This run uses the ASAP7 PDK with modified .lib files. The gates' delay, capacitance and power values were changed, so the results differ from those of the original ASAP7. The other PDK files (.lef, .gds, wire RC) are unchanged.

**src/rtl/axis_host_pkt_src_pkg.sv**
```systemverilog
// Shared types and pattern helpers for the host stream packet source.
// The lane and keep helpers are the single definition of the traffic
// pattern, so a sink-side checker can import them and agree bit-for-bit.
package axis_host_pkt_src_pkg;

    localparam int DEF_DATA_BITS = 512;
    localparam int DEF_ID_BITS   = 6;
    localparam int DEF_LEN_BITS  = 28;
    localparam int BEAT_BYTES    = DEF_DATA_BITS / 8;
    localparam int BEAT_LANES    = DEF_DATA_BITS / 32;

    typedef enum logic [0:0] {
        IDLE   = 1'b0,
        STREAM = 1'b1
    } gen_state_t;

    // Value of one 32-bit lane: seed + beat*lanes + lane, wrapping at 2^32.
    function automatic logic [31:0] pattern_lane(input logic [31:0] seed,
                                                 input logic [31:0] beat_idx,
                                                 input logic [31:0] lanes,
                                                 input logic [31:0] lane);
        return seed + (beat_idx * lanes) + lane;
    endfunction

    // Byte enable for one byte of the final beat; rem==0 means a full beat.
    function automatic logic keep_bit(input logic [31:0] rem,
                                      input logic [31:0] byte_idx);
        return (rem == 32'd0) || (byte_idx < rem);
    endfunction

    // Whole beat word for the default bus width.
    function automatic logic [DEF_DATA_BITS-1:0] beat_pattern(input logic [31:0] seed,
                                                              input logic [31:0] beat_idx);
        logic [DEF_DATA_BITS-1:0] word;
        word = '0;
        for (int k = 0; k < BEAT_LANES; k++) begin
            word[k*32 +: 32] = pattern_lane(seed, beat_idx, 32'(BEAT_LANES), 32'(k));
        end
        return word;
    endfunction

    // Keep mask of the final beat of a packet of len bytes, default bus width.
    function automatic logic [BEAT_BYTES-1:0] last_keep(input logic [31:0] len);
        logic [BEAT_BYTES-1:0] keep;
        logic [31:0]           rem;
        rem  = len % 32'(BEAT_BYTES);
        keep = '0;
        for (int i = 0; i < BEAT_BYTES; i++) begin
            keep[i] = keep_bit(rem, 32'(i));
        end
        return keep;
    endfunction

endpackage

```
**src/rtl/axis_host_pkt_src_if.sv**
```systemverilog
// AXI4-Stream bundle between the packet source and a user-logic sink.
interface axis_host_pkt_src_if
    import axis_host_pkt_src_pkg::*;
#(
    parameter int DATA_BITS = DEF_DATA_BITS,
    parameter int ID_BITS   = DEF_ID_BITS
);

    logic                   tvalid;
    logic                   tready;
    logic [DATA_BITS-1:0]   tdata;
    logic [DATA_BITS/8-1:0] tkeep;
    logic                   tlast;
    logic [ID_BITS-1:0]     tid;

    modport master (
        output tvalid,
        output tdata,
        output tkeep,
        output tlast,
        output tid,
        input  tready
    );

    modport slave (
        input  tvalid,
        input  tdata,
        input  tkeep,
        input  tlast,
        input  tid,
        output tready
    );

endinterface

```
**src/rtl/axis_host_pkt_src_pattern_beat.sv**
```systemverilog
// Combinational beat generator: data lanes and keep mask for one beat index.
// Kept separate so the matching sink-side checker can reuse it unchanged.
module axis_host_pkt_src_pattern_beat
    import axis_host_pkt_src_pkg::*;
#(
    parameter int DATA_BITS = DEF_DATA_BITS,
    parameter int LEN_BITS  = DEF_LEN_BITS
)
(
    input  logic [31:0]            seed,
    input  logic [LEN_BITS-1:0]    beat_idx,
    input  logic [LEN_BITS-1:0]    len,
    input  logic                   is_last,
    output logic [DATA_BITS-1:0]   data,
    output logic [DATA_BITS/8-1:0] keep
);

    localparam int LANES          = DATA_BITS / 32;
    localparam int BYTES_PER_BEAT = DATA_BITS / 8;

    logic [31:0] rem;

    // Build every lane from the shared helper; only the final beat can be partial.
    always_comb begin
        rem  = 32'(len) % 32'(BYTES_PER_BEAT);
        data = '0;
        keep = '0;
        for (int k = 0; k < LANES; k++) begin
            data[k*32 +: 32] = pattern_lane(seed, 32'(beat_idx), 32'(LANES), 32'(k));
        end
        for (int i = 0; i < BYTES_PER_BEAT; i++) begin
            keep[i] = !is_last || keep_bit(rem, 32'(i));
        end
    end

endmodule

```
**src/rtl/axis_host_pkt_src.sv**
```systemverilog
// Host stream packet source: turns a (length, id, seed) command into one
// AXI4-Stream packet of deterministic pattern beats. Every output is a
// register, so tvalid never depends combinationally on tready.
module axis_host_pkt_src
    import axis_host_pkt_src_pkg::*;
#(
    parameter int DATA_BITS = DEF_DATA_BITS,
    parameter int ID_BITS   = DEF_ID_BITS,
    parameter int LEN_BITS  = DEF_LEN_BITS
)
(
    input  logic                aclk,
    input  logic                aresetn,

    input  logic                cmd_valid,
    output logic                cmd_ready,
    input  logic [LEN_BITS-1:0] cmd_len,
    input  logic [ID_BITS-1:0]  cmd_id,
    input  logic [31:0]         cmd_seed,

    axis_host_pkt_src_if.master m_axis,

    output logic                busy,
    output logic [31:0]         pkt_cnt,
    output logic [31:0]         beat_cnt
);

    localparam int KEEP_BITS      = DATA_BITS / 8;
    localparam int BYTES_PER_BEAT = DATA_BITS / 8;
    localparam logic [LEN_BITS-1:0] BPB_LEN = LEN_BITS'(BYTES_PER_BEAT);
    localparam logic [LEN_BITS-1:0] ONE_LEN = LEN_BITS'(1);

    gen_state_t             state_q, state_d;
    logic                   cmd_ready_q, cmd_ready_d;
    logic                   busy_q, busy_d;
    logic                   tvalid_q, tvalid_d;
    logic                   tlast_q, tlast_d;
    logic [DATA_BITS-1:0]   tdata_q, tdata_d;
    logic [KEEP_BITS-1:0]   tkeep_q, tkeep_d;
    logic [ID_BITS-1:0]     tid_q, tid_d;
    logic [31:0]            seed_q, seed_d;
    logic [LEN_BITS-1:0]    len_q, len_d;
    logic [LEN_BITS-1:0]    last_idx_q, last_idx_d;
    logic [LEN_BITS-1:0]    beat_q, beat_d;
    logic [31:0]            pkt_cnt_q, pkt_cnt_d;
    logic [31:0]            beat_cnt_q, beat_cnt_d;

    logic [LEN_BITS-1:0]    cmd_last_idx;
    logic [31:0]            pat_seed;
    logic [LEN_BITS-1:0]    pat_idx;
    logic [LEN_BITS-1:0]    pat_len;
    logic                   pat_last;
    logic [DATA_BITS-1:0]   pat_data;
    logic [KEEP_BITS-1:0]   pat_keep;
    logic                   handshake;

    // Pick which beat to precompute: beat 0 of the incoming command while idle, the next beat while streaming.
    always_comb begin
        cmd_last_idx = (cmd_len / BPB_LEN)
                     + (((cmd_len % BPB_LEN) != '0) ? ONE_LEN : '0)
                     - ONE_LEN;
        if (state_q == IDLE) begin
            pat_seed = cmd_seed;
            pat_idx  = '0;
            pat_len  = cmd_len;
            pat_last = (cmd_last_idx == '0);
        end else begin
            pat_seed = seed_q;
            pat_idx  = beat_q + ONE_LEN;
            pat_len  = len_q;
            pat_last = (pat_idx == last_idx_q);
        end
    end

    axis_host_pkt_src_pattern_beat #(
        .DATA_BITS (DATA_BITS),
        .LEN_BITS  (LEN_BITS)
    ) u_pattern (
        .seed     (pat_seed),
        .beat_idx (pat_idx),
        .len      (pat_len),
        .is_last  (pat_last),
        .data     (pat_data),
        .keep     (pat_keep)
    );

    assign handshake = tvalid_q && m_axis.tready;

    // Next-state and next-output logic; registers hold unless a command or handshake moves them.
    always_comb begin
        state_d     = state_q;
        cmd_ready_d = cmd_ready_q;
        busy_d      = busy_q;
        tvalid_d    = tvalid_q;
        tlast_d     = tlast_q;
        tdata_d     = tdata_q;
        tkeep_d     = tkeep_q;
        tid_d       = tid_q;
        seed_d      = seed_q;
        len_d       = len_q;
        last_idx_d  = last_idx_q;
        beat_d      = beat_q;
        pkt_cnt_d   = pkt_cnt_q;
        beat_cnt_d  = beat_cnt_q;

        case (state_q)
            IDLE: begin
                if (cmd_valid && cmd_ready_q && (cmd_len != '0)) begin
                    state_d     = STREAM;
                    cmd_ready_d = 1'b0;
                    busy_d      = 1'b1;
                    seed_d      = cmd_seed;
                    len_d       = cmd_len;
                    last_idx_d  = cmd_last_idx;
                    beat_d      = '0;
                    tvalid_d    = 1'b1;
                    tdata_d     = pat_data;
                    tkeep_d     = pat_keep;
                    tlast_d     = pat_last;
                    tid_d       = cmd_id;
                end
            end
            STREAM: begin
                if (handshake) begin
                    beat_cnt_d = beat_cnt_q + 32'd1;
                    if (tlast_q) begin
                        state_d     = IDLE;
                        pkt_cnt_d   = pkt_cnt_q + 32'd1;
                        cmd_ready_d = 1'b1;
                        busy_d      = 1'b0;
                        tvalid_d    = 1'b0;
                        tlast_d     = 1'b0;
                        tdata_d     = '0;
                        tkeep_d     = '0;
                        tid_d       = '0;
                    end else begin
                        beat_d  = pat_idx;
                        tdata_d = pat_data;
                        tkeep_d = pat_keep;
                        tlast_d = pat_last;
                    end
                end
            end
            default: begin
                state_d = IDLE;
            end
        endcase
    end

    // State and output registers; reset aborts any packet in flight immediately.
    always_ff @(posedge aclk or negedge aresetn) begin
        if (!aresetn) begin
            state_q     <= IDLE;
            cmd_ready_q <= 1'b1;
            busy_q      <= 1'b0;
            tvalid_q    <= 1'b0;
            tlast_q     <= 1'b0;
            tdata_q     <= '0;
            tkeep_q     <= '0;
            tid_q       <= '0;
            seed_q      <= '0;
            len_q       <= '0;
            last_idx_q  <= '0;
            beat_q      <= '0;
            pkt_cnt_q   <= '0;
            beat_cnt_q  <= '0;
        end else begin
            state_q     <= state_d;
            cmd_ready_q <= cmd_ready_d;
            busy_q      <= busy_d;
            tvalid_q    <= tvalid_d;
            tlast_q     <= tlast_d;
            tdata_q     <= tdata_d;
            tkeep_q     <= tkeep_d;
            tid_q       <= tid_d;
            seed_q      <= seed_d;
            len_q       <= len_d;
            last_idx_q  <= last_idx_d;
            beat_q      <= beat_d;
            pkt_cnt_q   <= pkt_cnt_d;
            beat_cnt_q  <= beat_cnt_d;
        end
    end

    assign cmd_ready     = cmd_ready_q;
    assign busy          = busy_q;
    assign pkt_cnt       = pkt_cnt_q;
    assign beat_cnt      = beat_cnt_q;
    assign m_axis.tvalid = tvalid_q;
    assign m_axis.tdata  = tdata_q;
    assign m_axis.tkeep  = tkeep_q;
    assign m_axis.tlast  = tlast_q;
    assign m_axis.tid    = tid_q;

endmodule

```
**src/flat_wrapper.sv**
```systemverilog
// flat-port wrapper written by rule: the top's interface ports become plain ports
module axis_host_pkt_src_flat import axis_host_pkt_src_pkg::*;
#(
    parameter int DATA_BITS = DEF_DATA_BITS,
    parameter int ID_BITS   = DEF_ID_BITS,
    parameter int LEN_BITS  = DEF_LEN_BITS
)
  (aclk, aresetn, cmd_valid, cmd_ready, cmd_len, cmd_id, cmd_seed, busy, pkt_cnt, beat_cnt, m_axis_tvalid, m_axis_tdata, m_axis_tkeep, m_axis_tlast, m_axis_tid, m_axis_tready);
  axis_host_pkt_src_if #(.DATA_BITS(DATA_BITS), .ID_BITS(ID_BITS)) m_axis_i ();
  input  logic aclk;
  input  logic aresetn;
  input  logic cmd_valid;
  output logic cmd_ready;
  input  logic [LEN_BITS-1:0] cmd_len;
  input  logic [ID_BITS-1:0] cmd_id;
  input  logic [31:0] cmd_seed;
  output logic busy;
  output logic [31:0] pkt_cnt;
  output logic [31:0] beat_cnt;
  output wire logic [$bits(m_axis_i.tvalid)-1:0] m_axis_tvalid;
  output wire logic [$bits(m_axis_i.tdata)-1:0] m_axis_tdata;
  output wire logic [$bits(m_axis_i.tkeep)-1:0] m_axis_tkeep;
  output wire logic [$bits(m_axis_i.tlast)-1:0] m_axis_tlast;
  output wire logic [$bits(m_axis_i.tid)-1:0] m_axis_tid;
  input wire logic [$bits(m_axis_i.tready)-1:0] m_axis_tready;
  assign m_axis_tvalid = m_axis_i.tvalid;
  assign m_axis_tdata = m_axis_i.tdata;
  assign m_axis_tkeep = m_axis_i.tkeep;
  assign m_axis_tlast = m_axis_i.tlast;
  assign m_axis_tid = m_axis_i.tid;
  assign m_axis_i.tready = m_axis_tready;
  axis_host_pkt_src #(.DATA_BITS(DATA_BITS), .ID_BITS(ID_BITS), .LEN_BITS(LEN_BITS)) u_core (.aclk(aclk), .aresetn(aresetn), .cmd_valid(cmd_valid), .cmd_ready(cmd_ready), .cmd_len(cmd_len), .cmd_id(cmd_id), .cmd_seed(cmd_seed), .m_axis(m_axis_i), .busy(busy), .pkt_cnt(pkt_cnt), .beat_cnt(beat_cnt));
endmodule
```
**config.mk**
```make
export PLATFORM = asap7
export DESIGN_NAME = axis_host_pkt_src_flat
export DESIGN_NICKNAME = d
export VERILOG_FILES = /design/src/rtl/axis_host_pkt_src_pkg.sv /design/src/rtl/axis_host_pkt_src_if.sv /design/src/rtl/axis_host_pkt_src_pattern_beat.sv /design/src/rtl/axis_host_pkt_src.sv /design/src/flat_wrapper.sv
export SDC_FILE = /design/constraint.sdc
export NUM_CORES = 2
export LEC_CHECK = 0
export BUFFER_PORTS_ARGS = -buffer_cell BUFx2_ASAP7_75t_R
export CORE_MARGIN = 0.75
export CORE_UTILIZATION = 32
export CORNER = WC
export CTS_BUF_LIST = BUFx4_ASAP7_75t_R BUFx8_ASAP7_75t_R
export DETAILED_ROUTE_END_ITERATION = 12
export PLACE_DENSITY = 0.6
export SYNTH_ARGS = -nofsm -noshare
export SYNTH_HDL_FRONTEND = slang
export SYNTH_SLANG_ARGS = --single-unit
export WC_NLDM_LIB_FILES = /design/modified/asap7sc7p5t_AO_RVT_SS_nldm_211120.lib /design/modified/asap7sc7p5t_INVBUF_RVT_SS_nldm_220122.lib /design/modified/asap7sc7p5t_OA_RVT_SS_nldm_211120.lib /design/modified/asap7sc7p5t_SIMPLE_RVT_SS_nldm_211120.lib /design/modified/asap7sc7p5t_SEQ_RVT_SS_nldm_220123.lib
```
**constraint.sdc**
```tcl
# times in ps, capacitances in fF
create_clock -name aclk -period 1060 [get_ports aclk]
set_clock_uncertainty 10 [all_clocks]
set_input_delay 53 -clock aclk [delete_from_list [all_inputs] [get_ports aclk]]
set_output_delay 53 -clock aclk [all_outputs]
set_load 2 [all_outputs]
```
**asap7_excerpts/config.mk**
```make
# From asap7/config.mk (excerpt)
# The design's config.mk overrides what is set with ?=.
export DONT_USE_CELLS          = *x1p*_ASAP7* *xp*_ASAP7*
export DONT_USE_CELLS          += SDF* ICG*
export PLACE_DENSITY ?= 0.60
export MIN_ROUTING_LAYER       ?= M2
export MIN_CLK_ROUTING_LAYER   ?= M4
export MAX_ROUTING_LAYER       ?= M7
```
**asap7_excerpts/tech.lef**
```lef
# From asap7/lef/asap7_tech_1x_201209.lef (excerpt)
LAYER M1
  TYPE ROUTING ;
  DIRECTION VERTICAL ;
  PITCH 0.036 ;
  WIDTH 0.018 ;
END M1
LAYER M2
  TYPE ROUTING ;
  DIRECTION HORIZONTAL ;
  WIDTH 0.018 ;
  PITCH 0.045 0.036 ;
END M2
LAYER M3
  TYPE ROUTING ;
  DIRECTION VERTICAL ;
  PITCH 0.036 ;
  WIDTH 0.018 ;
END M3
LAYER M4
  TYPE ROUTING ;
  DIRECTION HORIZONTAL ;
  PITCH 0.048 ;
  WIDTH 0.024 ;
END M4
LAYER M5
  TYPE ROUTING ;
  DIRECTION VERTICAL ;
  PITCH 0.048 ;
  WIDTH 0.024 ;
END M5
LAYER M6
  TYPE ROUTING ;
  DIRECTION HORIZONTAL ;
  PITCH 0.064 ;
  WIDTH 0.032 ;
END M6
LAYER M7
  TYPE ROUTING ;
  DIRECTION VERTICAL ;
  PITCH 0.064 ;
  WIDTH 0.032 ;
  TYPE ROUTING ;
  DIRECTION VERTICAL ;
END M7
# From asap7/lef/asap7sc7p5t_28_R_1x_220121a.lef (excerpt)
SITE asap7sc7p5t
  CLASS CORE ;
  SIZE 0.054 BY 0.270 ;
END asap7sc7p5t
```
**asap7_excerpts/setRC.tcl**
```tcl
# From asap7/setRC.tcl (excerpt)
# kohm/um and fF/um, for estimates until the routed wires are extracted.
set_layer_rc -layer M2 -resistance 4.62311E-02 -capacitance 1.84542E-01
set_layer_rc -layer M3 -resistance 3.63251E-02 -capacitance 1.53955E-01
set_layer_rc -layer M4 -resistance 2.03083E-02 -capacitance 1.89434E-01
set_layer_rc -layer M5 -resistance 1.93005E-02 -capacitance 1.71593E-01
set_layer_rc -layer M6 -resistance 1.18619E-02 -capacitance 1.76146E-01
set_layer_rc -layer M7 -resistance 1.25311E-02 -capacitance 1.47030E-01
set_wire_rc -signal -resistance 3.23151E-02 -capacitance 1.73323E-01
set_wire_rc -clock -resistance 5.13971E-02 -capacitance 1.44549E-01
```
**asap7_excerpts/modified/cells.lib**
```liberty
/* modified .lib: these are not the original PDK's values */
/* An excerpt, not the whole library; the values are the modified ones that the flow read. It holds,
   for a selection of cell families, the type with the most total area after synthesis. It also
   covers part of the worst setup path after synthesis. Some of that path's arcs have their delay
   table, with only the index points near the path's slews and loads. Of an arc's conditions, only
   those that set its delay on the path are kept. Further tables are examples, with their first few
   index points only. All files have the units and conditions of the first. Other cells, attributes
   and tables are omitted. */
/* /design/modified/asap7sc7p5t_AO_RVT_SS_nldm_211120.lib (modified) */
library (asap7sc7p5t_AO_RVT_SS_nldm_211120) {
  delay_model : table_lookup;
  capacitive_load_unit (1,ff);
  leakage_power_unit : "1pW";
  time_unit : "1ps";
  voltage_unit : "1V";
  nom_voltage : 0.63;
  lu_table_template (delay_template_7x7_x1) {
    variable_1 : input_net_transition;
    variable_2 : total_output_net_capacitance;
  }
  power_lut_template (power_template_7x7_x1) {
    variable_1 : input_transition_time;
    variable_2 : total_output_net_capacitance;
  }
  cell (AO21x1_ASAP7_75t_R) {
    area : 0.08748;
    leakage_power () {
      value : 1388.15;
    }
    pin (Y) {
      direction : output;
      function : "(A1 * A2) + (B)";
      internal_power () {
        related_pin : "B";
        when : "(!A1 * !A2)";
        rise_power (power_template_7x7_x1) {
          index_1 ("5, 10");
          index_2 ("0.72, 1.44, 2.88");
          values ( \
            "0.0660539, 0.0682208, 0.0698768", \
            "0.0641406, 0.0663913, 0.0682038" \
          );
        }
      }
    }
    pin (A1) {
      direction : input;
      capacitance : 0.643132;
    }
    pin (A2) {
      direction : input;
      capacitance : 0.660315;
    }
    pin (B) {
      direction : input;
      capacitance : 0.661426;
    }
  }
  cell (AO32x1_ASAP7_75t_R) {
    area : 0.11664;
    pin (Y) {
      direction : output;
      function : "(A1 * A2 * A3) + (B1 * B2)";
      timing () {
        related_pin : "B2";
        timing_sense : positive_unate;
        timing_type : combinational;
        when : "(A1 * A2 * !A3 * B1)";
        cell_rise (delay_template_7x7_x1) {
          index_1 ("5, 10");
          index_2 ("0.72, 1.44, 2.88");
          values ( \
            "28.1536, 33.419, 42.4309", \
            "29.2688, 34.5245, 43.5277" \
          );
        }
      }
    }
    pin (A1) {
      direction : input;
      capacitance : 0.583723;
    }
    pin (A2) {
      direction : input;
      capacitance : 0.478568;
    }
    pin (A3) {
      direction : input;
      capacitance : 0.538942;
    }
    pin (B1) {
      direction : input;
      capacitance : 0.51924;
    }
    pin (B2) {
      direction : input;
      capacitance : 0.466367;
    }
  }
}
/* /design/modified/asap7sc7p5t_INVBUF_RVT_SS_nldm_220122.lib (modified) */
library (asap7sc7p5t_INVBUF_RVT_SS_nldm_211120) {
  lu_table_template (delay_template_7x7_x1) {
    variable_1 : input_net_transition;
    variable_2 : total_output_net_capacitance;
  }
  cell (BUFx2_ASAP7_75t_R) {
    area : 0.0729;
    leakage_power () {
      value : 1263.55;
    }
    pin (Y) {
      direction : output;
      function : "A";
      timing () {
        related_pin : "A";
        timing_sense : positive_unate;
        timing_type : combinational;
        cell_fall (delay_template_7x7_x1) {
          index_1 ("20, 40");
          index_2 ("2.88, 5.76");
          values ( \
            "21.8121, 26.3942", \
            "25.8944, 30.4583" \
          );
        }
      }
    }
    pin (A) {
      direction : input;
      capacitance : 0.633125;
    }
  }
  cell (INVx1_ASAP7_75t_R) {
    area : 0.04374;
    leakage_power () {
      value : 480.867;
    }
    pin (Y) {
      direction : output;
      function : "!A";
      timing () {
        related_pin : "A";
        timing_sense : negative_unate;
        timing_type : combinational;
        cell_rise (delay_template_7x7_x1) {
          index_1 ("5, 10");
          index_2 ("0.72, 1.44");
          values ( \
            "7.7501, 11.4062", \
            "9.13029, 12.8116" \
          );
        }
      }
    }
    pin (A) {
      direction : input;
      capacitance : 0.723457;
    }
  }
}
/* /design/modified/asap7sc7p5t_OA_RVT_SS_nldm_211120.lib (modified) */
library (asap7sc7p5t_OA_RVT_SS_nldm_211120) {
  lu_table_template (delay_template_7x7_x1) {
    variable_1 : input_net_transition;
    variable_2 : total_output_net_capacitance;
  }
  cell (OA211x2_ASAP7_75t_R) {
    area : 0.11664;
    pin (Y) {
      direction : output;
      function : "(A1 * B * C) + (A2 * B * C)";
      timing () {
        related_pin : "A1";
        timing_sense : positive_unate;
        timing_type : combinational;
        cell_fall (delay_template_7x7_x1) {
          index_1 ("5, 10, 20");
          index_2 ("1.44, 2.88");
          values ( \
            "46.7993, 52.6501", \
            "47.9663, 53.8264", \
            "50.1371, 55.9908" \
          );
        }
      }
    }
    pin (A1) {
      direction : input;
      capacitance : 0.493245;
    }
    pin (A2) {
      direction : input;
      capacitance : 0.524729;
    }
    pin (B) {
      direction : input;
      capacitance : 0.397787;
    }
    pin (C) {
      direction : input;
      capacitance : 0.40892;
    }
  }
  cell (OAI21x1_ASAP7_75t_R) {
    area : 0.11664;
    leakage_power () {
      value : 1260.08;
    }
    pin (Y) {
      direction : output;
      function : "(!A1 * !A2) + (!B)";
    }
    pin (A1) {
      direction : input;
      capacitance : 1.12078;
    }
    pin (A2) {
      direction : input;
      capacitance : 0.95306;
    }
    pin (B) {
      direction : input;
      capacitance : 1.27264;
    }
  }
}
/* /design/modified/asap7sc7p5t_SIMPLE_RVT_SS_nldm_211120.lib (modified) */
library (asap7sc7p5t_SIMPLE_RVT_SS_nldm_211120) {
  lu_table_template (delay_template_7x7_x1) {
    variable_1 : input_net_transition;
    variable_2 : total_output_net_capacitance;
  }
  power_lut_template (power_template_7x7_x1) {
    variable_1 : input_transition_time;
    variable_2 : total_output_net_capacitance;
  }
  cell (AND3x1_ASAP7_75t_R) {
    area : 0.08748;
    leakage_power () {
      value : 889.602;
    }
    pin (Y) {
      direction : output;
      function : "(A * B * C)";
    }
    pin (A) {
      direction : input;
      capacitance : 0.713268;
    }
    pin (B) {
      direction : input;
      capacitance : 0.664473;
    }
    pin (C) {
      direction : input;
      capacitance : 0.663446;
    }
  }
  cell (AND4x1_ASAP7_75t_R) {
    area : 0.10206;
    pin (Y) {
      direction : output;
      function : "(A * B * C * D)";
      timing () {
        related_pin : "C";
        timing_sense : positive_unate;
        timing_type : combinational;
        cell_fall (delay_template_7x7_x1) {
          index_1 ("20, 40");
          index_2 ("1.44, 2.88");
          values ( \
            "28.2158, 34.7167", \
            "34.0068, 40.5167" \
          );
        }
      }
    }
    pin (A) {
      direction : input;
      capacitance : 0.718979;
    }
    pin (B) {
      direction : input;
      capacitance : 0.664223;
    }
    pin (C) {
      direction : input;
      capacitance : 0.659502;
    }
    pin (D) {
      direction : input;
      capacitance : 0.684425;
    }
  }
  cell (MAJx2_ASAP7_75t_R) {
    area : 0.13122;
    leakage_power () {
      value : 2044.89;
    }
    pin (Y) {
      direction : output;
      function : "(A * B) + (A * C) + (B * C)";
      timing () {
        related_pin : "A";
        timing_sense : positive_unate;
        timing_type : combinational;
        cell_rise (delay_template_7x7_x1) {
          index_1 ("5, 10, 20");
          index_2 ("1.44, 2.88");
          values ( \
            "24.4167, 28.9516", \
            "25.5913, 30.1135", \
            "28.053, 32.5654" \
          );
        }
      }
    }
    pin (A) {
      direction : input;
      capacitance : 0.755997;
    }
    pin (B) {
      direction : input;
      capacitance : 1.42287;
    }
    pin (C) {
      direction : input;
      capacitance : 1.20036;
    }
  }
  cell (NAND2x1_ASAP7_75t_R) {
    area : 0.08748;
    leakage_power () {
      value : 1152.49;
    }
    pin (Y) {
      direction : output;
      function : "(!A) + (!B)";
      timing () {
        related_pin : "A";
        timing_sense : negative_unate;
        timing_type : combinational;
        cell_rise (delay_template_7x7_x1) {
          index_1 ("5, 10, 20");
          index_2 ("0.72, 1.44");
          values ( \
            "10.8693, 14.3158", \
            "12.0632, 15.5393", \
            "14.632, 18.087" \
          );
        }
      }
    }
    pin (A) {
      direction : input;
      capacitance : 0.897152;
    }
    pin (B) {
      direction : input;
      capacitance : 0.896711;
    }
  }
  cell (NOR2x1_ASAP7_75t_R) {
    area : 0.08748;
    leakage_power () {
      value : 946.771;
    }
    pin (Y) {
      direction : output;
      function : "(!A * !B)";
      timing () {
        related_pin : "B";
        timing_sense : negative_unate;
        timing_type : combinational;
        cell_fall (delay_template_7x7_x1) {
          index_1 ("20, 40, 80, 160");
          index_2 ("0.72, 1.44, 2.88, 5.76, 11.52, 23.04");
          values ( \
            "17.0052, 21.2091, 29.0491, 44.5617, 75.2132, 136.512", \
            "22.6575, 28.3819, 37.3227, 52.8505, 83.5641, 144.816", \
            "30.6833, 38.7428, 51.0123, 69.7406, 100.454, 161.633", \
            "42.2826, 53.2759, 70.5659, 96.4299, 134.698, 196.555" \
          );
        }
      }
    }
    pin (A) {
      direction : input;
      capacitance : 0.977813;
    }
    pin (B) {
      direction : input;
      capacitance : 0.99388;
    }
  }
  cell (OR3x1_ASAP7_75t_R) {
    area : 0.08748;
    leakage_power () {
      value : 1057.53;
    }
    pin (Y) {
      direction : output;
      function : "(A) + (B) + (C)";
    }
    pin (A) {
      direction : input;
      capacitance : 0.631556;
    }
    pin (B) {
      direction : input;
      capacitance : 0.587538;
    }
    pin (C) {
      direction : input;
      capacitance : 0.588138;
    }
  }
  cell (OR5x1_ASAP7_75t_R) {
    area : 0.11664;
    pin (Y) {
      direction : output;
      function : "(A) + (B) + (C) + (D) + (E)";
      timing () {
        related_pin : "C";
        timing_sense : positive_unate;
        timing_type : combinational;
        cell_fall (delay_template_7x7_x1) {
          index_1 ("10, 20, 40");
          index_2 ("0.72, 1.44, 2.88");
          values ( \
            "62.1303, 68.5765, 78.7731", \
            "63.8175, 70.247, 80.413", \
            "66.8971, 73.3459, 83.5193" \
          );
        }
      }
    }
    pin (A) {
      direction : input;
      capacitance : 0.555517;
    }
    pin (B) {
      direction : input;
      capacitance : 0.49995;
    }
    pin (C) {
      direction : input;
      capacitance : 0.498173;
    }
    pin (D) {
      direction : input;
      capacitance : 0.499645;
    }
    pin (E) {
      direction : input;
      capacitance : 0.54242;
    }
  }
  cell (TIEHIx1_ASAP7_75t_R) {
    area : 0.04374;
    leakage_power () {
      value : 0.756108;
    }
    pin (H) {
      direction : output;
      function : "1";
    }
  }
  cell (XNOR2x2_ASAP7_75t_R) {
    area : 0.16038;
    leakage_power () {
      value : 2295.97;
    }
    pin (Y) {
      direction : output;
      function : "(A * B) + (!A * !B)";
      internal_power () {
        related_pin : "B";
        when : "!A";
        rise_power (power_template_7x7_x1) {
          index_1 ("5, 10, 20");
          index_2 ("1.44, 2.88, 5.76");
          values ( \
            "0.239111, 0.242523, 0.245825", \
            "0.236923, 0.240263, 0.243578", \
            "0.234765, 0.238124, 0.241456" \
          );
        }
      }
    }
    pin (A) {
      direction : input;
      capacitance : 0.974366;
    }
    pin (B) {
      direction : input;
      capacitance : 0.927494;
    }
  }
  cell (XOR2x2_ASAP7_75t_R) {
    area : 0.16038;
    pin (Y) {
      direction : output;
      function : "(A * !B) + (!A * B)";
      timing () {
        related_pin : "B";
        timing_sense : negative_unate;
        timing_type : combinational;
        when : "A";
        cell_rise (delay_template_7x7_x1) {
          index_1 ("20, 40, 80");
          index_2 ("1.44, 2.88");
          values ( \
            "31.975, 35.5649", \
            "35.96, 39.5399", \
            "41.9028, 45.4738" \
          );
        }
      }
    }
    pin (A) {
      direction : input;
      capacitance : 0.915035;
    }
    pin (B) {
      direction : input;
      capacitance : 0.973248;
    }
  }
}
/* /design/modified/asap7sc7p5t_SEQ_RVT_SS_nldm_220123.lib (modified) */
library (asap7sc7p5t_SEQ_RVT_SS_nldm_220123) {
  lu_table_template (delay_template_7x7) {
    variable_1 : input_net_transition;
    variable_2 : total_output_net_capacitance;
  }
  power_lut_template (passive_power_template_7x1) {
    variable_1 : input_transition_time;
  }
  cell (DFFASRHQNx1_ASAP7_75t_R) {
    area : 0.37908;
    leakage_power () {
      value : 4204.61;
    }
    pin (QN) {
      direction : output;
      function : "IQN";
      timing () {
        related_pin : "CLK";
        timing_sense : non_unate;
        timing_type : rising_edge;
        cell_rise (delay_template_7x7) {
          index_1 ("5, 10, 20");
          index_2 ("2.88, 5.76");
          values ( \
            "89.2624, 109.792", \
            "90.967, 111.496", \
            "94.3966, 114.925" \
          );
        }
      }
    }
    pin (CLK) {
      direction : input;
      capacitance : 0.425302;
      internal_power () {
        when : "(!D * !RESETN * !SETN * !QN)";
        rise_power (passive_power_template_7x1) {
          index_1 ("5, 10");
          values ( \
            "0.137974, 0.136952" \
          );
        }
      }
    }
    pin (D) {
      direction : input;
      capacitance : 0.517255;
    }
    pin (RESETN) {
      direction : input;
      capacitance : 0.689944;
    }
    pin (SETN) {
      direction : input;
      capacitance : 1.00588;
    }
    ff (IQN,IQNN) {
      clear : "!SETN";
      clocked_on : "CLK";
      next_state : "!D";
      preset : "!RESETN";
    }
  }
}
```
The following results are with the modified .lib, not the original.
# Word-level counts from Yosys, hierarchy flattened
# Cells that the tools add are included.
[totals]
reg_bits = 744
inputBits = 70
out_inout_bits = 650
elab_cells = 283
[op_classes]
add_sub_neg = 21
n_lt_le_gt_ge = 64
eq_ne = 5
mux = 37
bitwise_logic = 1
reduce_logical = 142
[op_table]
columns = ["operator", "count"]
rows = [
  ["$mux 512", 3],
  ["$pmux 512 s2", 1],
  ["$add 32x4->32 const B", 8],
  ["$lt 6x6->1 const A", 32],
  ["$mux 64", 3],
  ["$add 32x3->32 const B", 4],
  ["$logic_or 1x1->1", 128],
  ["$pmux 64 s2", 1],
  ["$mux 28", 4],
  ["$add 32x1->32 const B", 3],
  ["$lt 5x6->1 const A", 16],
  ["$add 32x2->32 const B", 2],
  ["$pmux 28 s2", 1],
  ["$reduce_bool 28->1", 2],
  ["$lt 4x6->1 const A", 8],
  ["$add 32x32->32", 1],
  ["$logic_not 32->1", 1],
  ["$mux 32", 1],
  ["$add 28x1->28 const B", 1],
  ["$eq 28x28->1", 1],
  ["$logic_not 28->1", 1],
  ["$sub 28x1->28 const B", 1],
  ["$lt 3x6->1 const A", 4],
  ["$mux 6", 4],
  ["12 further kinds", 39],
]

# Longest topological paths before layout
[logic_depth]
ltp_word = 11
ltp_mapped = 28
depth_no_buf = 15

# Cells and area by module
# Synthesis repeated with hierarchy kept, for this count alone.
[unflattened]
hier_cells = 4490
hier_area_um2 = 645.311
[modules_own_cells]
columns = ["mod", "instances", "cells_each", "area_each_um2", "seq_area_each_um2"]
rows = [
  ["axis_host_pkt_src", 1, 2991, 477.685, 288.480],
  ["axis_host_pkt_src_pattern_beat", 1, 1499, 167.626, 0.000],
]

# Worst setup path after synthesis
# No wires, ideal clock.
[synth_path]
path_kind = "register to register"
startpoint = "reg u_core.state_q"
endpoint = "reg u_core.tdata_q[479] (netlist: u_core.m_axis.tdata[479])"
setup_ps = 32.1
t_arrival_ps = 1112.5
t_required_ps = 1017.9
path_slack_ps = -94.6
path_stages_with_launch = 27
path_buffers = 11
synth_period_minus_slack_ps = 1154.6
cell_sequence = "DFFASRHQNx1 -> BUFx2 -> BUFx2 -> BUFx2 -> BUFx2 -> BUFx2 -> BUFx2 -> BUFx2 -> BUFx2 -> BUFx2 -> BUFx2 -> NOR2x1 -> AO21x1 -> FAx1 -> FAx1 -> OA21x2 -> OA211x2 -> AO21x1 -> AND4x1 -> OA31x2 -> NOR3x1 -> NOR2x1 -> OR3x1 -> BUFx2 -> OR5x1 -> XOR2x2 -> AO32x1"
[synth_via]
elab_chain_cells = 6
word_cells_on_any_way = 12
classes_between = "add/sub (2); eq/ne (2); mux (6); bitwise (1); reduce/logical (1)"
[synth_lines]
columns = ["element", "line", "text"]
rows = [
  ["start, declared", "axis_host_pkt_src.sv:33", "gen_state_t state_q, state_d;"],
  ["start signal, assigned", "axis_host_pkt_src.sv:168", "state_q <= state_d;"],
  ["$mux 32 or $mux 28 (tied branches)", "axis_host_pkt_src.sv:62", "if (state_q == IDLE) begin"],
  ["$add 32x32->32", "axis_host_pkt_src_pkg.sv:22", "return seed + (beat_idx * lanes) + lane;"],
  ["$add 32x4->32", "axis_host_pkt_src_pkg.sv:22", ""],
  ["$mux 512", "axis_host_pkt_src.sv:126", "if (tlast_q) begin"],
  ["$mux 512", "axis_host_pkt_src.sv:124", "if (handshake) begin"],
  ["$pmux 512 s2", "axis_host_pkt_src.sv:106", "case (state_q)"],
  ["end signal, assigned", "axis_host_pkt_src.sv:173", "tdata_q <= tdata_d;"],
  ["end, declared", "axis_host_pkt_src.sv:38", "logic [DATA_BITS-1:0] tdata_q, tdata_d;"],
]
# Parallel ways exist; a longest one is shown, timed or not. The select of a mux whose other input is x is not followed.
# A chain may end at the register's enable or synchronous reset.

# Worst setup path in the final report
[layout_path]
startpoint = "reg u_core.state_q"
endpoint = "reg u_core.tdata_q[253] (netlist: u_core.m_axis.tdata[253])"
[layout_via]
elab_chain_cells = 6
word_cells_on_any_way = 12
classes_between = "add/sub (2); eq/ne (2); mux (6); bitwise (1); reduce/logical (1)"
[layout_lines]
columns = ["element", "line"]
rows = [
  ["$mux 32 or $mux 28 (tied branches)", "axis_host_pkt_src.sv:62"],
  ["$add 32x32->32", "axis_host_pkt_src_pkg.sv:22"],
  ["$add 32x3->32", "axis_host_pkt_src_pkg.sv:22"],
  ["$mux 512", "axis_host_pkt_src.sv:126"],
  ["$mux 512", "axis_host_pkt_src.sv:124"],
  ["$pmux 512 s2", "axis_host_pkt_src.sv:106"],
]
# Parallel ways exist; a longest one is shown, timed or not. The select of a mux whose other input is x is not followed.

# The excerpt's cells in the synthesized netlist
[synth_cells_by_type]
columns = ["cell", "count", "area_um2"]
rows = [
  ["DFFASRHQNx1", 705, 267.251],
  ["XNOR2x2", 250, 40.095],
  ["AO21x1", 414, 36.217],
  ["AND3x1", 387, 33.855],
  ["INVx1", 711, 31.099],
  ["BUFx2", 365, 26.608],
  ["XOR2x2", 120, 19.246],
  ["OAI21x1", 157, 18.312],
  ["NAND2x1", 192, 16.796],
  ["AO32x1", 126, 14.697],
  ["NOR2x1", 152, 13.297],
  ["OR3x1", 129, 11.285],
  ["OA211x2", 91, 10.614],
  ["AND4x1", 79, 8.063],
  ["OR5x1", 40, 4.666],
  ["MAJx2", 5, 0.656],
  ["TIEHIx1", 1, 0.044],
  ["types not in the excerpt (27)", 811, 94.551],
  ["all cells", 4735, 647.352],
]

# Cell delays on the worst setup path before layout
# No wires, ideal clock.
[synth_path_start]
path_kind = "register to register"
launch_clk_at_ps = 0.0
[synth_path_arcs]
columns = ["cell", "pins", "edges", "in_slew_ps", "fanout", "load_fF", "cell_delay_ps", "out_arrival_ps"]
rows = [
  ["DFFASRHQNx1", "CLK to QN", "rise to rise", 0.0, 7, 4.64, 100.1, 100.1],
  ["BUFx2", "A to Y", "rise to rise", 78.9, 10, 7.92, 39.9, 140.0],
  ["BUFx2", "A to Y", "rise to rise", 36.2, 10, 7.50, 32.5, 172.5],
  ["BUFx2", "A to Y", "rise to rise", 34.0, 10, 6.71, 30.6, 203.1],
  ["BUFx2", "A to Y", "rise to rise", 30.8, 10, 6.70, 29.9, 233.0],
  ["BUFx2", "A to Y", "rise to rise", 30.7, 10, 7.18, 30.8, 263.8],
  ["BUFx2", "A to Y", "rise to rise", 32.7, 10, 7.62, 32.0, 295.8],
  ["BUFx2", "A to Y", "rise to rise", 34.5, 10, 8.10, 33.3, 329.0],
  ["BUFx2", "A to Y", "rise to rise", 36.4, 10, 7.11, 31.8, 360.8],
  ["BUFx2", "A to Y", "rise to rise", 32.4, 10, 6.94, 30.7, 391.5],
  ["BUFx2", "A to Y", "rise to rise", 31.7, 10, 6.80, 30.3, 421.8],
  ["NOR2x1", "B to Y", "rise to fall", 31.1, 1, 0.66, 19.7, 441.5],
  ["[... 3 more ...]", "--", "--", "--", "--", "--", "--", "--"],
  ["OA21x2", "B to Y", "fall to fall", 57.4, 2, 1.05, 38.9, 615.9],
  ["OA211x2", "A1 to Y", "fall to fall", 17.5, 2, 1.31, 49.1, 665.0],
  ["AO21x1", "A2 to Y", "fall to fall", 22.9, 5, 3.74, 43.3, 708.3],
  ["AND4x1", "C to Y", "fall to fall", 37.7, 2, 2.18, 36.7, 745.0],
  ["OA31x2", "A3 to Y", "fall to fall", 23.6, 2, 1.79, 40.7, 785.7],
  ["NOR3x1", "C to Y", "fall to rise", 21.4, 4, 2.72, 38.7, 824.3],
  ["NOR2x1", "B to Y", "rise to fall", 59.3, 9, 8.38, 75.0, 899.3],
  ["OR3x1", "B to Y", "fall to fall", 100.7, 3, 1.80, 62.3, 961.6],
  ["BUFx2", "A to Y", "fall to fall", 28.8, 10, 4.98, 26.9, 988.5],
  ["OR5x1", "C to Y", "fall to fall", 18.5, 1, 0.96, 65.8, 1054.3],
  ["XOR2x2", "B to Y", "fall to rise", 26.3, 1, 0.47, 30.8, 1085.1],
  ["AO32x1", "B2 to Y", "rise to rise", 8.1, 1, 0.52, 27.4, 1112.5],
]
[synth_path_end]
t_arrival_ps = 1112.5
t_required_ps = 1017.9
path_slack_ps = -94.6

The following results are with the modified .lib, not the original.
==> run_results.csv <==
group,metric,value,unit
floorplan,core_area,0.00201,mm2
routing,dr_total_vias,54500,
global_routing,grt_pass1_wl,33000,um
sta,fmax,0.953,GHz
sta,worst_pin_slew,399,ps
routing,wl_m2,8260,um
worst_setup_path,end_kind,"flip-flop",
routing,dr.first_iter.drc_count,1522,
sta,period_minus_slack,1049,ps
synthesis,async_reset_ff_share,100,%
synthesis,synth_compound_area_share,20.2,%
finish,final_area,755,um2
routing,wirelength,24500,um
synthesis,netlist_top_cells_area,"DFFASRHQNx1 (41%), XNOR2x2 (6.2%), AO21x1 (5.6%)",
synthesis,synth_comb_area_leader,"compound AO/OA/AOI/OAI gates",
synthesis,synth_area_leader_cell,"DFFASRHQNx1",
sta,rsz0062_at_grt,"false",
finish,drive_gt1_share,32.4,%
worst_setup_path,crit_slowest_cell,"AND4x1",
placed_design,place_hpwl,18600,um
global_routing,grt_max_degree,138,
pwr,p_per_area,1230,mW/mm2
sta,setup-tns-final,0,ps
worst_setup_path,crit_required,1120,ps
floorplan,num_io_pins,720,
clock_tree,clock_latency,84,ps
worst_setup_path,path_delay_family,"simple AND/OR/NAND/NOR gates",
synthesis,synth_xor_area_share,9.17,%
synthesis,syn_avg_cell_area,0.137,um2
worst_setup_path,reg2reg_depth,14,
routing,avgRoutedWirePerCell,3.72,um
placed_design,placed_cell_area,728,um2
finish,final_util,37.5,%
status,violations,"max-slew violations",
global_routing,gr-usage-all-layers,13.1,%
clock_tree,cts_tree,"built",
routing,dr_wl_m3,11000,um
flow_run,drv_cap,0,
clock_tree,cts-root-buf,"BUFx8",
synthesis,synth_adder_area_share,0.164,%
global_routing,grt_pass1_vias,45200,
synthesis,synth.most_common_cell,"INVx1",
clock_tree,cts.sinks,705,
status,status,"finished, violations left",
synthesis,yosysSeqAreaShare,41.3,%
worst_hold_path,hold_class,"in -> reg",
global_routing,grt_overflow,0,
pwr,p_leak,6330,nW
worst_setup_path,path_cells,"BUFx6f > BUFx6f > NOR2x1 > AO21x1 > AO31x2 > OA211x2 > OAI21x1 > AND3x1 > OA21x2 > OR3x1 > AND4x1 > NAND3x1 > OR5x1 > OA211x2",
worst_setup_path,path_max_fanout,84,
finish,n_antenna_cell,0,
worst_setup_path,max_stage_delay,108,ps
sta,hold_viol,0,
sta,finalCritPeriodShare,99.0,%
sta,slew_violations,81,
sta,setup_viol,0,
clock_tree,hold_buffers,87,
routing,maxUsedRoutingLayer,"M7",
synthesis,synth_area,647,um2
finish,nFillCells,9927,
clock_tree,htreeDepth,3,
synthesis,yosys_warnings,1,
floorplan,start_util,32.1,%
synthesis,synth_top_cell_area_share,41.3,%
sta,fin_hold_ws,11.3,ps
clock_tree,clock_path_buffers,3,
worst_setup_path,arrival,1109,ps
routing,drcViolationCount,0,
worst_setup_path,critPathBufInv,2,
routing,first_pass_iters,6,
floorplan,rows,166,
floorplan,die_h,46.5,um
placed_design,port_buffers,719,
synthesis,netlist_instances,4735,
floorplan,die_area,0.00216,mm2
sta,max_slew_margin,-24.8,%
synthesis,yosys.cell_types.count,44,
clock_tree,cts_setup_buffers,0,
synthesis,synth-seq-cells,705,
clock_tree,path_clk_slew,15,ps
routing,m4_wirelength,3820,um
synthesis,synth-simple-area-share,20.2,%
finish,nets,6166,
worst_hold_path,hold_path_depth,4,
placed_design,gp_congestion,0.621,
synthesis,ys.flop_type,"DFFASRHQNx1",
clock_tree,cts_made_buffers,81,
worst_setup_path,startpoint_type,"flip-flop",
finish,syn_to_final_growth,16.6,%
floorplan,die_w,46.5,um
worst_setup_path,critPathKind,"reg -> reg",
routing,drtAntennaViolNets,0,
synthesis,synth_common_cells,"INVx1 (711), DFFASRHQNx1 (705), AO21x1 (414)",
worst_setup_path,crit_cells,14,
routing,detail_route.vias_per_cell,8.28,
pwr,peakVddDrop,0.941,mV
## cell families after synthesis
logic type,count (synthesis)
simple gates,1401
compound gates,1168
buf+inv,1083
flops,705
xor+xnor,370
fa+ha+maj,7
other cells,1
## layer usage
metal	vias up	track usage [%]
M1	18000	-
M5	18	4.64
M6	2	0
M2	30800	29.0
M7	-	0
M3	4877	24.5
M4	763	6.45
## metrics by stage
step           worst slack (ps)  power [mW]  std cells
6_report                   11.0       0.928       6576
4_1_cts                    44.0       0.929       6574
5_1_grt                    15.7       0.961       6576
2_1_floorplan             0.845       0.391       5439
3_5_place_dp               46.7       0.448       6338
3_3_place_gp               60.4       0.447       6338
## state kept, by name (all words and copies together) (netlist names)
name,cells
u_core.m_axis.tkeep,64
u_core.beat_q,28
u_core.busy,1
u_core.last_idx_q,23
u_core.m_axis.tlast,1
u_core.m_axis.tdata,478
u_core.cmd_ready,1
u_core.m_axis.tid,6
u_core.len_q,6
u_core.beat_cnt,32
u_core.pkt_cnt,32
u_core.seed_q,32
u_core.state_q,1
## tightest hold or removal path, delay by kind of cell
| kind | cells | cell delay [ps] |
|---|---|---|
| buffers and inverters | 3 | 45 |
| AOI/OAI and AO/OA | 1 | 24 |
## final cells by class
cell class | instances | area, um2 | share of cell area (%)
inverter | 711 | 31.1 | 4.12
timing repair buffer | 944 | 71.9 | 9.52
sequential | 705 | 267 | 35.4
clock buffer | 102 | 16.5 | 2.18
clock inverter | 47 | 2.76 | 0.365
tie | 705 | 30.8 | 4.09
multi-input combinational | 2946 | 322 | 42.7
tap | 416 | 12.1 | 1.61
## path summary, 6_finish.rpt
kind                                           from                  endpoint  slack, ps
max                                  u_core.state_q  u_core.m_axis.tdata[253]         11
min                                     cmd_seed[6]          u_core.seed_q[6]         11
max reg2reg                          u_core.state_q  u_core.m_axis.tdata[253]         11
min reg2reg                u_core.m_axis.tdata[358]  u_core.m_axis.tdata[358]         68
max in group asynchronous                   aresetn        u_core.pkt_cnt[17]        817
min in group asynchronous                   aresetn  u_core.m_axis.tdata[133]         16
## layout by cell type, fill, tap and decap left out, types with 20 or more instances in the layout
master and instances:
BUFx2 902, INVx1 725, DFFASRHQNx1 705, TIEHIx1 705
AO21x1 412, AND3x1 387, XNOR2x2 250, NAND2x1 192
AND2x2 189, OAI21x1 157, NOR2x1 151, OR3x1 129
AO32x1 126, OA21x2 124, XOR2x2 120, OR4x1 94
OA211x2 91, AOI21x1 87, BUFx8 85, AND4x1 74
AO221x1 74, OR2x2 73, OR5x1 40, OAI22x1 31
NAND3x1 26, INVx2 22, OA31x2 20
## power breakdown
| part | total [mW] | switching, mW | leakage (nW) | internal, mW |
|---|---|---|---|---|
| sequential | 0.287 | 0.0107 | 1610 | 0.275 |
| clock | 0.477 | 0.249 | 227 | 0.228 |
| combinational | 0.164 | 0.111 | 4490 | 0.0485 |
(Power assumes the default switching activity.)
